**src/rtl/pipeline_sequencer.sv**
```systemverilog
// Pipeline sequencer: sequences PC / IF/ID / ID/EX enables through
// IDLE, FILL, RUN and DRAIN, inserting one-cycle load-use stall bubbles.
//
// Ports:
//   clock, reset_n     : negedge-active clock, async active-low reset
//   run                : start request (IDLE only)
//   halt_req           : external stop (FILL and RUN only)
//   ifid_instr         : IF/ID instruction, op/rs/rt fields
//   ex_reg_write       : RegWrite of instruction in EX
//   ex_write_reg       : destination register of instruction in EX
//   pc_clear           : zero PC at next edge
//   pc_enable          : PC may load NextPC
//   ifid_enable        : IF/ID may load
//   idex_bubble        : ID/EX loads zero control
//   ifid_valid         : IF/ID holds a real instruction
//   busy               : not IDLE
//   done               : one-cycle pulse after DRAIN completes
//   state              : IDLE=00 FILL=01 RUN=10 DRAIN=11
//   stall_count        : saturating hazard stall count since last start
module pipeline_sequencer (
    input  logic        clock,
    input  logic        reset_n,
    input  logic        run,
    input  logic        halt_req,
    input  logic [15:0] ifid_instr,
    input  logic        ex_reg_write,
    input  logic [1:0]  ex_write_reg,
    output logic        pc_clear,
    output logic        pc_enable,
    output logic        ifid_enable,
    output logic        idex_bubble,
    output logic        ifid_valid,
    output logic        busy,
    output logic        done,
    output logic [1:0]  state,
    output logic [7:0]  stall_count
);

    typedef enum logic [1:0] {
        IDLE  = 2'b00,
        FILL  = 2'b01,
        RUN   = 2'b10,
        DRAIN = 2'b11
    } seqState_t;

    seqState_t  curState;
    seqState_t  nextState;
    logic       ifidValid;
    logic       doneReg;
    logic       drainCnt;
    logic [7:0] stallCount;

    logic [3:0] op;
    logic [1:0] rs;
    logic [1:0] rt;
    logic       hazard;
    logic       haltHit;
    logic       stopRun;

    logic       startRun;
    logic       enterDrain;
    logic       countStall;
    logic       drainExit;

    assign op = ifid_instr[15:12];
    assign rs = ifid_instr[11:10];
    assign rt = ifid_instr[9:8];

    // rt is only a source operand for R-type (op 0)
    assign hazard = ifidValid && ex_reg_write &&
                    ((rs == ex_write_reg) ||
                     ((op == 4'b0000) && (rt == ex_write_reg)));

    assign haltHit = ifidValid && (op == 4'b1111);
    assign stopRun = halt_req || haltHit;

    always_comb begin
        nextState   = curState;
        pc_clear    = 1'b0;
        pc_enable   = 1'b0;
        ifid_enable = 1'b0;
        idex_bubble = 1'b1;
        startRun    = 1'b0;
        enterDrain  = 1'b0;
        countStall  = 1'b0;
        drainExit   = 1'b0;
        unique case (curState)
            IDLE: begin
                pc_clear = run;
                if (run) begin
                    nextState = FILL;
                    startRun  = 1'b1;
                end
            end
            FILL: begin
                pc_enable   = 1'b1;
                ifid_enable = 1'b1;
                if (halt_req) begin
                    nextState  = DRAIN;
                    enterDrain = 1'b1;
                end else begin
                    nextState = RUN;
                end
            end
            RUN: begin
                // stop wins over hazard; a stopped stall is not counted
                priority case (1'b1)
                    stopRun: begin
                        nextState  = DRAIN;
                        enterDrain = 1'b1;
                    end
                    hazard: begin
                        countStall = 1'b1;
                    end
                    default: begin
                        pc_enable   = 1'b1;
                        ifid_enable = 1'b1;
                        idex_bubble = 1'b0;
                    end
                endcase
            end
            DRAIN: begin
                if (drainCnt) begin
                    nextState = IDLE;
                    drainExit = 1'b1;
                end
            end
            default: begin
                nextState = IDLE;
            end
        endcase
    end

    always_ff @(negedge clock or negedge reset_n) begin
        if (!reset_n) begin
            curState   <= IDLE;
            ifidValid  <= 1'b0;
            doneReg    <= 1'b0;
            drainCnt   <= 1'b0;
            stallCount <= 8'h00;
        end else begin
            curState <= nextState;
            doneReg  <= drainExit;

            if (startRun || enterDrain) begin
                ifidValid <= 1'b0;
            end else if (curState == FILL) begin
                ifidValid <= 1'b1;
            end

            if (enterDrain) begin
                drainCnt <= 1'b0;
            end else if (curState == DRAIN) begin
                drainCnt <= ~drainCnt;
            end

            if (startRun) begin
                stallCount <= 8'h00;
            end else if (countStall && (stallCount != 8'hFF)) begin
                stallCount <= stallCount + 8'h01;
            end
        end
    end

    assign state       = curState;
    assign ifid_valid  = ifidValid;
    assign done        = doneReg;
    assign busy        = (curState != IDLE);
    assign stall_count = stallCount;

endmodule

```
**config.mk**
```make
export PLATFORM = ihp-sg13g2
export DESIGN_NAME = pipeline_sequencer
export DESIGN_NICKNAME = d
export VERILOG_FILES = /design/src/rtl/pipeline_sequencer.sv
export SDC_FILE = /design/constraint.sdc
export NUM_CORES = 1
export LEC_CHECK = 0
export ABC_AREA = 1
export BUFFER_PORTS_ARGS = -buffer_cell sg13g2_buf_2
export CORE_ASPECT_RATIO = 0.75
export CORE_MARGIN = 17
export CORE_UTILIZATION = 25
export CTS_CLUSTER_SIZE = 5
export DETAILED_ROUTE_END_ITERATION = 8
export PLACE_DENSITY = 0.59
export SYNTH_ARGS = -nofsm -noshare
export SYNTH_HDL_FRONTEND = slang
export SYNTH_SLANG_ARGS = --single-unit
```
**constraint.sdc**
```tcl
create_clock -name clock -period 0.9 [get_ports clock]
set_input_delay 0.18 -clock clock [delete_from_list [all_inputs] [get_ports clock]]
set_output_delay 0.18 -clock clock [all_outputs]
set_load 0.1 [all_outputs]
```
**ihp-sg13g2_excerpts/config.mk**
```make
# Some lines of ihp-sg13g2/config.mk
# A value set with ?= is a default, which the design's own settings replace.
export DONT_USE_CELLS += \
sg13g2_lgcp_1 \
sg13g2_sighold \
sg13g2_slgcp_1 \
sg13g2_dfrbp_2
export IO_PLACER_V ?= Metal2
export IO_PLACER_H ?= Metal3
export CORE_MARGIN ?= 17.5
export PLACE_DENSITY ?= 0.65
export MIN_ROUTING_LAYER    ?= Metal2
export MAX_ROUTING_LAYER    ?= Metal5
```
**ihp-sg13g2_excerpts/tech.lef**
```lef
# Some lines of ihp-sg13g2/lef/sg13g2_tech.lef
LAYER Metal1
  TYPE ROUTING ;
  DIRECTION HORIZONTAL ;
  PITCH 0.42 ;
  WIDTH 0.16 ;
END Metal1
LAYER Metal2
  TYPE ROUTING ;
  DIRECTION VERTICAL ;
  PITCH 0.48 ;
  WIDTH 0.20 ;
END Metal2
LAYER Metal3
  TYPE ROUTING ;
  DIRECTION HORIZONTAL ;
  PITCH 0.42 ;
  WIDTH 0.20 ;
END Metal3
LAYER Metal4
  TYPE ROUTING ;
  DIRECTION VERTICAL ;
  PITCH 0.48 ;
  WIDTH 0.20 ;
END Metal4
LAYER Metal5
  TYPE ROUTING ;
  DIRECTION HORIZONTAL ;
  PITCH 0.42 ;
  WIDTH 0.20 ;
END Metal5
# Some lines of ihp-sg13g2/lef/sg13g2_stdcell.lef
SITE CoreSite
  CLASS CORE ;
  SIZE 0.48 BY 3.78 ;
END CoreSite
```
**ihp-sg13g2_excerpts/setRC.tcl**
```tcl
# Some lines of ihp-sg13g2/setRC.tcl
# Resistance in kohm and capacitance in pF, per um of wire. Final timing uses extracted values instead.
set_layer_rc -layer Metal2 -resistance 2.53519E-03 -capacitance 1.69121E-04
set_layer_rc -layer Metal3 -resistance 1.54329E-03 -capacitance 1.82832E-04
set_layer_rc -layer Metal4 -resistance 6.31424E-04 -capacitance 1.66454E-04
set_layer_rc -layer Metal5 -resistance 6.84051E-04 -capacitance 8.57431E-05
set_wire_rc -signal -resistance 2.07259E-03 -capacitance 1.73072E-04
set_wire_rc -clock -resistance 2.48603E-03 -capacitance 1.44812E-04
```
**ihp-sg13g2_excerpts/cells.lib**
```liberty
/* Excerpt of the cell library that the flow read, with its values unchanged. Cells: for some kinds
   of gate, the type with the most instances after synthesis of run 1. Everything else is left out.
   */
/* ihp-sg13g2/lib/sg13g2_stdcell_typ_1p20V_25C.lib */
library (sg13g2_stdcell_typ_1p20V_25C) {
  delay_model : table_lookup;
  capacitive_load_unit (1,pf);
  leakage_power_unit : "1pW";
  time_unit : "1ns";
  voltage_unit : "1V";
  nom_temperature : 25;
  nom_voltage : 1.2;
  operating_conditions (sg13g2_stdcell_typ_1p20V_25C) {
    process : 1;
    temperature : 25;
    voltage : 1.2;
  }
  cell (sg13g2_dfrbpq_1) {
    area : 48.9888;
    cell_leakage_power : 510.516;
    pin (Q) {
      direction : "output";
      function : "IQ";
    }
    pin (CLK) {
      direction : "input";
      capacitance : 0.00276968;
    }
    pin (D) {
      direction : "input";
      capacitance : 0.00141962;
    }
    pin (RESET_B) {
      direction : "input";
      capacitance : 0.00508666;
    }
    ff (IQ,IQN) {
      clear : "RESET_B'";
      clocked_on : "CLK";
      next_state : "D";
    }
  }
  cell (sg13g2_inv_1) {
    area : 5.4432;
    cell_leakage_power : 63.0032;
    pin (Y) {
      direction : "output";
      function : "!(A)";
    }
    pin (A) {
      direction : "input";
      capacitance : 0.00286745;
    }
  }
  cell (sg13g2_nand2_1) {
    area : 7.2576;
    cell_leakage_power : 81.2456;
    pin (Y) {
      direction : "output";
      function : "!(A*B)";
    }
    pin (A) {
      direction : "input";
      capacitance : 0.00288593;
    }
    pin (B) {
      direction : "input";
      capacitance : 0.00297812;
    }
  }
}
```
* The excerpt's cells in the synthesized netlist of run 1 *
instances and area
  cell              number  area of all instances (um^2)
  nand2_1           34      246.8
  inv_1             17      92.5
  dfrbpq_1          13      636.9
  other types (14)  48      469.9
  all cells         112     1446.0

==> results of run 1 <==
-- sequential cells by signal, indices dropped and copies added (netlist names) --
name,cells
stall_count,8
done,1
state,2
ifid_valid,1
drainCnt,1
-- report_power, final --
part	total, uW	internal, uW	switching (uW)
Combinational	2130	1070	1070
Sequential	1040	977	65.2
Clock	378	172	207
-- worst max-delay path, stage by stage (launching register included) --
cell	delay, ps
sg13g2_dfrbpq_2	190
sg13g2_nand2_2	50
sg13g2_nor2_2	60
sg13g2_nand2_2	60
sg13g2_nand2_2	50
sg13g2_nor2b_2	40
sg13g2_buf_1	70
sg13g2_o21ai_1	70
sg13g2_nand2_2	160
sg13g2_buf_16	130
-- metal layers --
metal | global-route usage, % | vias up | routed length (um)
Metal1 | - | 560 | -
Metal2 | 12.8 | 423 | 2500
Metal3 | 7.28 | 42 | 1550
Metal4 | 0.199 | 0 | 271
Metal5 | 0 | - | 0
-- worst paths after layout --
check                                start        endpoint  cells after the start
min in group asynchronous          reset_n        state[1]                      2
worst max-delay path            ifid_valid     ifid_enable                      9
max in group asynchronous          reset_n  stall_count[7]                      2
worst min register to register    drainCnt            done                      2
worst min-delay path              drainCnt            done                      2
worst max register to register    state[1]  stall_count[1]                     12
-- cell usage in the layout (no fill, tap or decap) --
cell type        Yosys  routed
sg13g2_a21oi_2       0       1
sg13g2_a22oi_1       1       1
sg13g2_buf_1         1      43
sg13g2_buf_16        0      19
sg13g2_buf_2         0      16
sg13g2_buf_4         0       3
sg13g2_buf_8         0      10
sg13g2_dfrbpq_1     13       1
sg13g2_dfrbpq_2      0      12
sg13g2_inv_1        17      25
sg13g2_inv_2         0       2
sg13g2_inv_4         0       2
sg13g2_inv_8         0       1
sg13g2_nand2_1      34      20
sg13g2_nand2_2       3      17
sg13g2_nand2b_1      3       3
sg13g2_nand3_1      12      12
sg13g2_nor2_1        8       5
sg13g2_nor2_2        3       6
sg13g2_nor2b_1       5       1
sg13g2_nor2b_2       1       5
sg13g2_nor3_2        1       2
sg13g2_o21ai_1       3       3
sg13g2_xnor2_1       5       5
-- metrics by stage --
step / power (uW) / setup TNS, ps / hold slack (ps) / worst slack [ps] / instances
2_1_floorplan: 2030 / -9930 / 270 / -1800 / 112
3_3_place_gp: 2970 / -9680 / 281 / -619 / 181
3_5_place_dp: 2990 / -10330 / 307 / -658 / 181
4_1_cts: 3450 / -10240 / 314 / -784 / 207
5_1_grt: 3720 / -12280 / 365 / -876 / 215
6_report: 3550 / -10670 / 311 / -790 / 215
-- cell families after synthesis --
family | count (synthesis) | share of synthesized area, %
buffers and inverters | 18 | 6.90
flip-flops | 13 | 44.0
XOR/XNOR | 5 | 5.02
AND/OR/NAND/NOR | 71 | 40.8
AO/OA/AOI/OAI | 5 | 3.26
-- final cells by class --
| cell class | instances | area (sq um) |
|---|---|---|
| fill | 282 | 2040 |
| timing repair buffer | 88 | 1550 |
| multi-input combinational | 81 | 798 |
| sequential | 13 | 659 |
| inverter | 16 | 114 |
| clock inverter | 14 | 76.2 |
| clock buffer | 3 | 43.5 |
-- timing repair --
action | CTS | global route
pin swaps | 21 | 16
setup buffers | 17 | 15
gates resized for setup | 27 | 22
setup endpoints to repair | 28 | 28
==> summary.md, run 1 <==
| Metric | Value |
|---|---|
| Pins over their fanout limit | `0` |
| Power per cell area | `1090 nW/um^2` |
| Core Area | `5280 sq um` |
| Worst hold path type | `flop to flop` |
| Final Instance Area | `around 3200 sq um` |
| Die area | `12200 sq um` |
| Slew of the pin with the lowest slew margin | `between 150 and 200 ps` |
| Clock tree sinks | `13` |
| Area share of the largest cell type after synthesis | `~44%` |
| Routability congestion estimate | `approximately 0.5` |
| Antenna-violating nets left | `0` |
| Number of hold violations in the final report | `0` |
| Hold-fix buffers, CTS | `0` |
| Number of rows in the core area | `16` |
| Sequential area share after synthesis | `44.0%` |
| Antenna violations before repair | `0` |
| GR Overflow Total | `0` |
| First-pass GRT wire length | `approximately 6400 um` |
| Post-place instance area | `about 2700 sq um` |
| Floorplan die width | `roughly 120 um` |
| Number of iterations in the first detailed-routing pass | `4` |
| Count of H-tree levels built during CTS | `1` |
| Detailed-route DRC error count | `0` |
| Clock insertion delay at the later pin of the skew report | `190 ps` |
| Clock tree root buffer cell | `sg13g2_buf_4` |
| Crit Path Class | `flop to output port` |
| DRC violation total after the first TritonRoute iteration | `between 70 and 80` |
| Summed instance area of the synthesized netlist | `around 1400 sq um` |
| Max transition margin | `93.4%` |
| Final-report max-slew violation count | `0` |
| Cell types with the largest area share after synthesis | `sg13g2_dfrbpq_1 44%, sg13g2_nand2_1 17%, sg13g2_nand3_1 7.5%` |
| Data arrival at the endpoint of the critical path | `approximately 1500 ps` |
| Setup slack on the worst flop-to-flop path | `-320 ps` |
| Antenna Diode Count | `0` |
| Clock transition at path regs | `30 ps` |
| Worst Skew | `slightly below 10 ps` |
| Post-Syn Nets | `between 100 and 150` |
| Standby leakage power | `0.168 uW` |
| Final Core Density | `between 60 and 70%` |
| Outcome | `finished with violations` |
| Post-synth top cells | `34 x sg13g2_nand2_1, 17 x sg13g2_inv_1, 13 x sg13g2_dfrbpq_1` |
| Fraction of final layout cells with drive strength greater than 1 | `44.7%` |
| Maximum fanout encountered on the critical timing path | `2` |
| Mean post-synth cell area | `roughly 13 sq um` |
| Final setup slack of the worst path | `-790 ps` |
| Routed via count | `~1000` |
| Clock tree from TritonCTS | `done` |
| Tot GR Track Use | `slightly below 5%` |
| Initial core utilization | `approximately 27%` |
| Routed via count divided by cell count | `4.77` |
| Number of maximum-capacitance violations | `0` |
| Count of boundary I/O pins | `40` |
| Tapcells inserted | `0` |
| Required time of the critical path | `~720 ps` |
| Most frequently used cell type in the post-synthesis netlist | `sg13g2_nand2_1` |
| Post-detail-place hpwl | `around 3000 um` |
| Peak ir drop on the vdd network | `approximately 16 mV` |
| Number of setup violations in the final report | `28` |
| Wire length after detailed routing | `4330 um` |
| Capturing element type of the critical path | `output port` |
| Die height | `99.9 um` |
| RSZ-0062 raised after global routing | `true` |
| Most used DFF post-synth | `sg13g2_dfrbpq_1` |
| Violations in the final reports | `setup timing` |
| Number of warnings reported in the yosys synthesis log | `1` |
| Final layout net count | `around 240` |
| Maximum root-to-sink buffer count | `2` |
| Number of global-route vias before repair | `just over 1000` |
| Synthesized instance count | `roughly 110` |
| Clock buffer count from CTS | `3` |
| Post-synthesis to final-layout area growth | `124%` |
| Yosys top cell by area | `sg13g2_dfrbpq_1` |
| Seq cells post-synth | `13` |
| Number of input and output port buffers inserted | `31` |
| Unique cell type count in the Yosys netlist | `17` |
| Maximum number of pins on one net before global-route repair | `9` |
| Wire length per cell after detailed routing | `a little over 20 um` |
| Startpoint kind of the worst setup timing path | `flop` |
(Power assumes the default switching activity.)
==> inputs of run 2 (changes only) <==
Settings changed: CORE_MARGIN 17 to 20, SKIP_LAST_GASP set to 1.
==> summary.md, run 2 (synthesized netlist as in run 1, its figures left out) <==
| Metric | Value |
|---|---|
| Clock tree root buffer cell | `sg13g2_buf_4` |
| Peak ir drop on the vdd network | `6.44 mV` |
| Tot GR Track Use | `under 10%` |
| Clock transition at path regs | `about 30 ps` |
| Worst hold path type | `flop to flop` |
| Wire length the detailed router placed on Metal2 | `approximately 2800 um` |
| Clock insertion delay at the later pin of the skew report | `about 190 ps` |
| First-pass GRT wire length | `slightly below 7000 um` |
| Worst Skew | `8.77 ps` |
| Required time of the critical path | `approximately 720 ps` |
| Routed via count divided by cell count | `~5.0` |
| Detailed-route DRC error count | `0` |
| Final layout net count | `~240` |
| Power after layout | `3510 uW` |
| Number of maximum-capacitance violations | `0` |
| Core Area | `approximately 5300 sq um` |
| Number of rows in the core area | `16` |
| Antenna violations before repair | `0` |
| Data arrival at the endpoint of the critical path | `around 1500 ps` |
| Violations in the final reports | `setup timing` |
| GR Overflow Total | `0` |
| Maximum number of pins on one net before global-route repair | `9` |
| Number of hold violations in the final report | `0` |
| Routability congestion estimate | `between 0.5 and 0.6` |
| Final Instance Area | `3220 sq um` |
| Number of global-route vias before repair | `1020` |
| Number of setup violations in the final report | `28` |
| Flip-flop count of the largest register after layout | `8` |
| Die area | `~14000 sq um` |
| Clock buffer count from CTS | `3` |
| Antenna-violating nets left | `0` |
| Slew of the pin with the lowest slew margin | `~160 ps` |
| Clock tree sinks | `13` |
| Count of boundary I/O pins | `40` |
| RSZ-0062 raised after global routing | `true` |
| Capturing element type of the critical path | `output port` |
| Final-report max-slew violation count | `0` |
| Pins over their fanout limit | `0` |
| Amount of wire on Metal4 after detailed routing | `182 um` |
| DRC violation total after the first TritonRoute iteration | `between 70 and 80` |
| Clock tree from TritonCTS | `done` |
| Instance count along the most critical hold path | `2` |
| FF-to-FF path depth | `12` |
| Standby leakage power | `~0.17 uW` |
| Wire length per cell after detailed routing | `around 22 um` |
| Final setup slack of the worst path | `-758 ps` |
| Final Core Density | `between 60% and 70%` |
| Max transition margin | `approximately 94%` |
| Most frequent cells in the layout | `40 x sg13g2_buf_1, 27 x sg13g2_inv_1, 20 x sg13g2_nand2_2` |
| Die height | `approximately 110 um` |
| Wire length after detailed routing | `4650 um` |
| Tapcells inserted | `0` |
| Maximum fanout encountered on the critical timing path | `2` |
| Number of iterations in the first detailed-routing pass | `4` |
| Routed via count | `~1100` |
| Power per cell area | `1090 nW/um^2` |
| Most common cell after layout, fill and taps aside | `sg13g2_buf_1` |
| Post-place instance area | `roughly 2700 sq um` |
| Startpoint kind of the worst setup timing path | `flop` |
| Fraction of final layout cells with drive strength greater than 1 | `between 40% and 50%` |
| Crit Path Class | `flop to output port` |
| Metal3 Routed Length | `1670 um` |
| Count of H-tree levels built during CTS | `1` |
| Number of input and output port buffers inserted | `31` |
| Antenna Diode Count | `0` |
| Maximum root-to-sink buffer count | `2` |
| Post-synthesis to final-layout area growth | `123%` |
| Post-detail-place hpwl | `3190 um` |
| Floorplan die width | `between 100 and 150 um` |
| Initial core utilization | `27.4%` |
| Outcome | `finished with violations` |
| Post-placement setup slack | `-670 ps` |
## run 2: cell types whose count changed in the layout (fill, tap and decap cells not counted)
cell and delta:
sg13g2_buf_1 -3, sg13g2_buf_2 +1, sg13g2_buf_4 +1, sg13g2_buf_8 -1, sg13g2_inv_1 +2, sg13g2_inv_2 -1, sg13g2_inv_4 -1, sg13g2_nand2_1 -3
sg13g2_nand2_2 +3, sg13g2_nor2_1 -1, sg13g2_nor2_2 +1, sg13g2_nor2b_1 +2, sg13g2_nor2b_2 -2
## run 2: final timing paths
kind | startpoint | to | slack [ps]
worst max-delay path | ifid_valid | ifid_enable | -760
worst min-delay path | drainCnt | done | 330
worst max register to register | stall_count[1] | stall_count[3] | -330
worst min register to register | drainCnt | done | 330
max in group asynchronous | reset_n | stall_count[4] | 150
min in group asynchronous | reset_n | drainCnt | 700
## run 2: final cells by class
class / instances / area [sq um]
clock buffers: 3 / 43.5
clock inverters: 14 / 76.2
fillers: 279 / 2060
inverters: 16 / 107
multi-input cells: 81 / 806
flip-flops and latches: 13 / 659
repair buffers: 86 / 1530
## run 2: per-layer routing
layer	track usage, %	part of all wire [%]	up-vias
Metal5	0	0	-
Metal4	0	3.9	0
Metal3	6.64	36	48
Metal2	13.4	60	451
Metal1	-	-	558
## run 2: what timing repair did
item,CTS,global route
setup buffers,23,8
endpoints found under the setup margin,28,28
hold buffers,0,0
resized for setup,36,18
pin swaps,21,17
## run 2: stage by stage
stage	TNS, ps	hold slack (ps)	std cells
after floorplan	-9930	270	112
after global placement	-9770	281	180
after detailed placement	-10480	303	180
after CTS	-10430	340	212
after global routing	-11700	365	213
final	-10290	327	213
## run 2: worst max-delay path, cell delays in order, from the launching register on
cell,delay (ps)
sg13g2_dfrbpq_2,190
sg13g2_nand2_2,50
sg13g2_nor2_2,50
sg13g2_nand2_2,50
sg13g2_nand2_2,40
sg13g2_nor2b_2,30
sg13g2_buf_1,60
sg13g2_o21ai_1,70
sg13g2_nand2_2,160
sg13g2_buf_16,130
## run 2: where the power goes
group          switching [uW]  total (uW)  internal (uW)
clock                     204         376            172
sequential               59.9        1040            976
combinational            1070        2100           1030
total                    1330        3510           2180
==> inputs of run 3 (changes only) <==
Settings changed: REMOVE_ABC_BUFFERS set to 1.
==> summary.md, run 3 (synthesized netlist as in run 1, its figures left out) <==
| Metric | Value |
|---|---|
| Crit Path Class | `flop to output port` |
| Capturing element type of the critical path | `output port` |
| Reg-to-reg endpoint | `state[1]` |
| FF-to-FF path depth | `17` |
| Source of the worst register-to-register timing path | `state[1]` |
| Number of global-route vias before repair | `1042` |
| Violations in the final reports | `setup timing` |
| Worst Skew | `roughly 2.5 ps` |
| Power per cell area | `1120 nW/um^2` |
| Core Area | `roughly 5300 sq um` |
| Number of rows in the core area | `16` |
| Detailed-route DRC error count | `0` |
| Number of setup violations in the final report | `29` |
| Count of boundary I/O pins | `40` |
| Number of maximum-capacitance violations | `0` |
| Maximum fanout encountered on the critical timing path | `2` |
| Clock tree root buffer cell | `sg13g2_buf_4` |
| Clock tree from TritonCTS | `done` |
| Most frequent cells in the layout | `53 x sg13g2_buf_1, 25 x sg13g2_inv_1, 22 x sg13g2_nand2_1` |
| Final setup slack of the worst path | `-760 ps` |
| Floorplan die width | `between 100 and 150 um` |
| Final layout net count | `between 200 and 250` |
| Standby leakage power | `around 0.17 uW` |
| Die height | `approximately 110 um` |
| Internal power | `~2300 uW` |
| Maximum number of pins on one net before global-route repair | `8` |
| Clock buffer count from CTS | `3` |
| First-pass GRT wire length | `between 6000 and 7000 um` |
| Startpoint kind of the worst setup timing path | `flop` |
| Antenna violations before repair | `0` |
| Max transition margin | `92.1%` |
| Most common cell after layout, fill and taps aside | `sg13g2_buf_1` |
| Critical path's largest stage delay | `190 ps` |
| Min Hold Slack | `roughly 310 ps` |
| Required time of the critical path | `~700 ps` |
| Most common cell on crit path | `sg13g2_nand2_2` |
| Die area | `roughly 14000 sq um` |
| Clock share of power | `10.3%` |
| Hold-fix buffers, CTS | `0` |
| DRC violation total after the first TritonRoute iteration | `around 80` |
| Tapcells inserted | `0` |
| Post-synthesis to final-layout area growth | `128%` |
| Worst hold path type | `flop to flop` |
| Post-placement setup slack | `-670 ps` |
| Sw Ratio | `between 30% and 40%` |
| Peak ir drop on the vdd network | `between 10 and 15 mV` |
| GR Overflow Total | `0` |
| Count of H-tree levels built during CTS | `1` |
| Routability congestion estimate | `0.482` |
| Antenna Diode Count | `0` |
| Final-report max-slew violation count | `0` |
| Critical-path cell list | `nand2_2 -> nor2_2 -> nand2_2 -> nand2_2 -> nor2b_2 -> buf_1 -> o21ai_1 -> nand2_1 -> buf_8 -> buf_16` |
| Slowest cell on the critical path | `sg13g2_dfrbpq_2` |
| Capturing instance or port of the critical path | `ifid_enable` |
| Pins over their fanout limit | `0` |
| Number of iterations in the first detailed-routing pass | `4` |
| Antenna-violating nets left | `0` |
| Clock insertion delay at the later pin of the skew report | `about 190 ps` |
| Clock transition at path regs | `roughly 30 ps` |
| Outcome | `finished with violations` |
| Beginning of the critical path | `ifid_valid` |
| Flip-flop count of the largest register after layout | `8` |
| NetSw | `approximately 1400 uW` |
| Data arrival at the endpoint of the critical path | `between 1000 and 1500 ps` |
| Number of input and output port buffers inserted | `31` |
| Clock tree sinks | `13` |
| Slew of the pin with the lowest slew margin | `between 150 and 200 ps` |
| Maximum root-to-sink buffer count | `2` |
| Final Instance Area | `~3300 sq um` |
| Tot GR Track Use | `4.41%` |
| RSZ-0062 raised after global routing | `true` |
| Post-place instance area | `around 2700 sq um` |
| Routed via count divided by cell count | `approximately 4.7` |
| Fraction of final layout cells with drive strength greater than 1 | `41.1%` |
| Post-detail-place hpwl | `3170 um` |
| Wire length per cell after detailed routing | `20.8 um` |
| Logic gate share of total power | `roughly three fifths` |
| Initial core utilization | `roughly 27%` |
| Routed via count | `roughly 1100` |
| Wire length after detailed routing | `4670 um` |
| Sequential fraction of design power | `~28%` |
| Number of hold violations in the final report | `0` |
| Total Negative Setup Slacks | `-11640 ps` |
| Setup slack on the worst flop-to-flop path | `-580 ps` |
[run 3: metrics by stage]
step / instances / power, uW / utilization [%]
floorplan: 111 / 1910 / -
global placement: 181 / 2930 / 50.2
detailed placement: 181 / 2950 / 50.2
CTS: 205 / 3390 / 56.9
global route: 224 / 3830 / 62.5
finish: 224 / 3690 / 62.5
[run 3: final cells by class]
cell class              instances  area [sq um]
clock buffers                   3          43.5
repair buffers                 97          1630
flip-flops and latches         13           659
multi-input cells              81           786
clock inverters                14          76.2
fillers                       270          1980
inverters                      16           103
[run 3: critical path, delay by kind of cell, from the launching register on]
kind	cells	cell delay [ps]
AO/OA/AOI/OAI	1	50
AND/OR/NAND/NOR	6	350
flip-flops	1	190
buffers and inverters	3	250
[run 3: repair_timing]
action	CTS	global route
setup buffers	9	21
setup endpoints to repair	28	28
pin swaps	9	14
gates resized for setup	33	33
[run 3: routing by layer]
layer | vias up | wire length (um) | GRT usage, %
Metal1 | 578 | - | -
Metal2 | 444 | 2860 | 11.9
Metal3 | 31 | 1670 | 6.46
Metal4 | 0 | 137 | 0
Metal5 | - | 0 | 0
[run 3: worst min-delay path by stage]
stage,depth (start not counted),from,slack [ps],endpoint
global route,2,drainCnt,330,drainCnt
CTS,2,drainCnt,300,drainCnt
detailed placement,2,drainCnt,290,done
global placement,2,drainCnt,290,drainCnt
finish,2,drainCnt,310,done
floorplan,2,drainCnt,270,drainCnt
[run 3: power by group through the flow]
stage | registers (uW) | logic [uW] | clock network (uW)
floorplan | 1360 | 486 | 66.2
finish | 1040 | 2260 | 379
detailed placement | 1010 | 1860 | 66.2
global placement | 1010 | 1850 | 66.2
CTS | 1030 | 1990 | 378
global route | 1050 | 2360 | 425
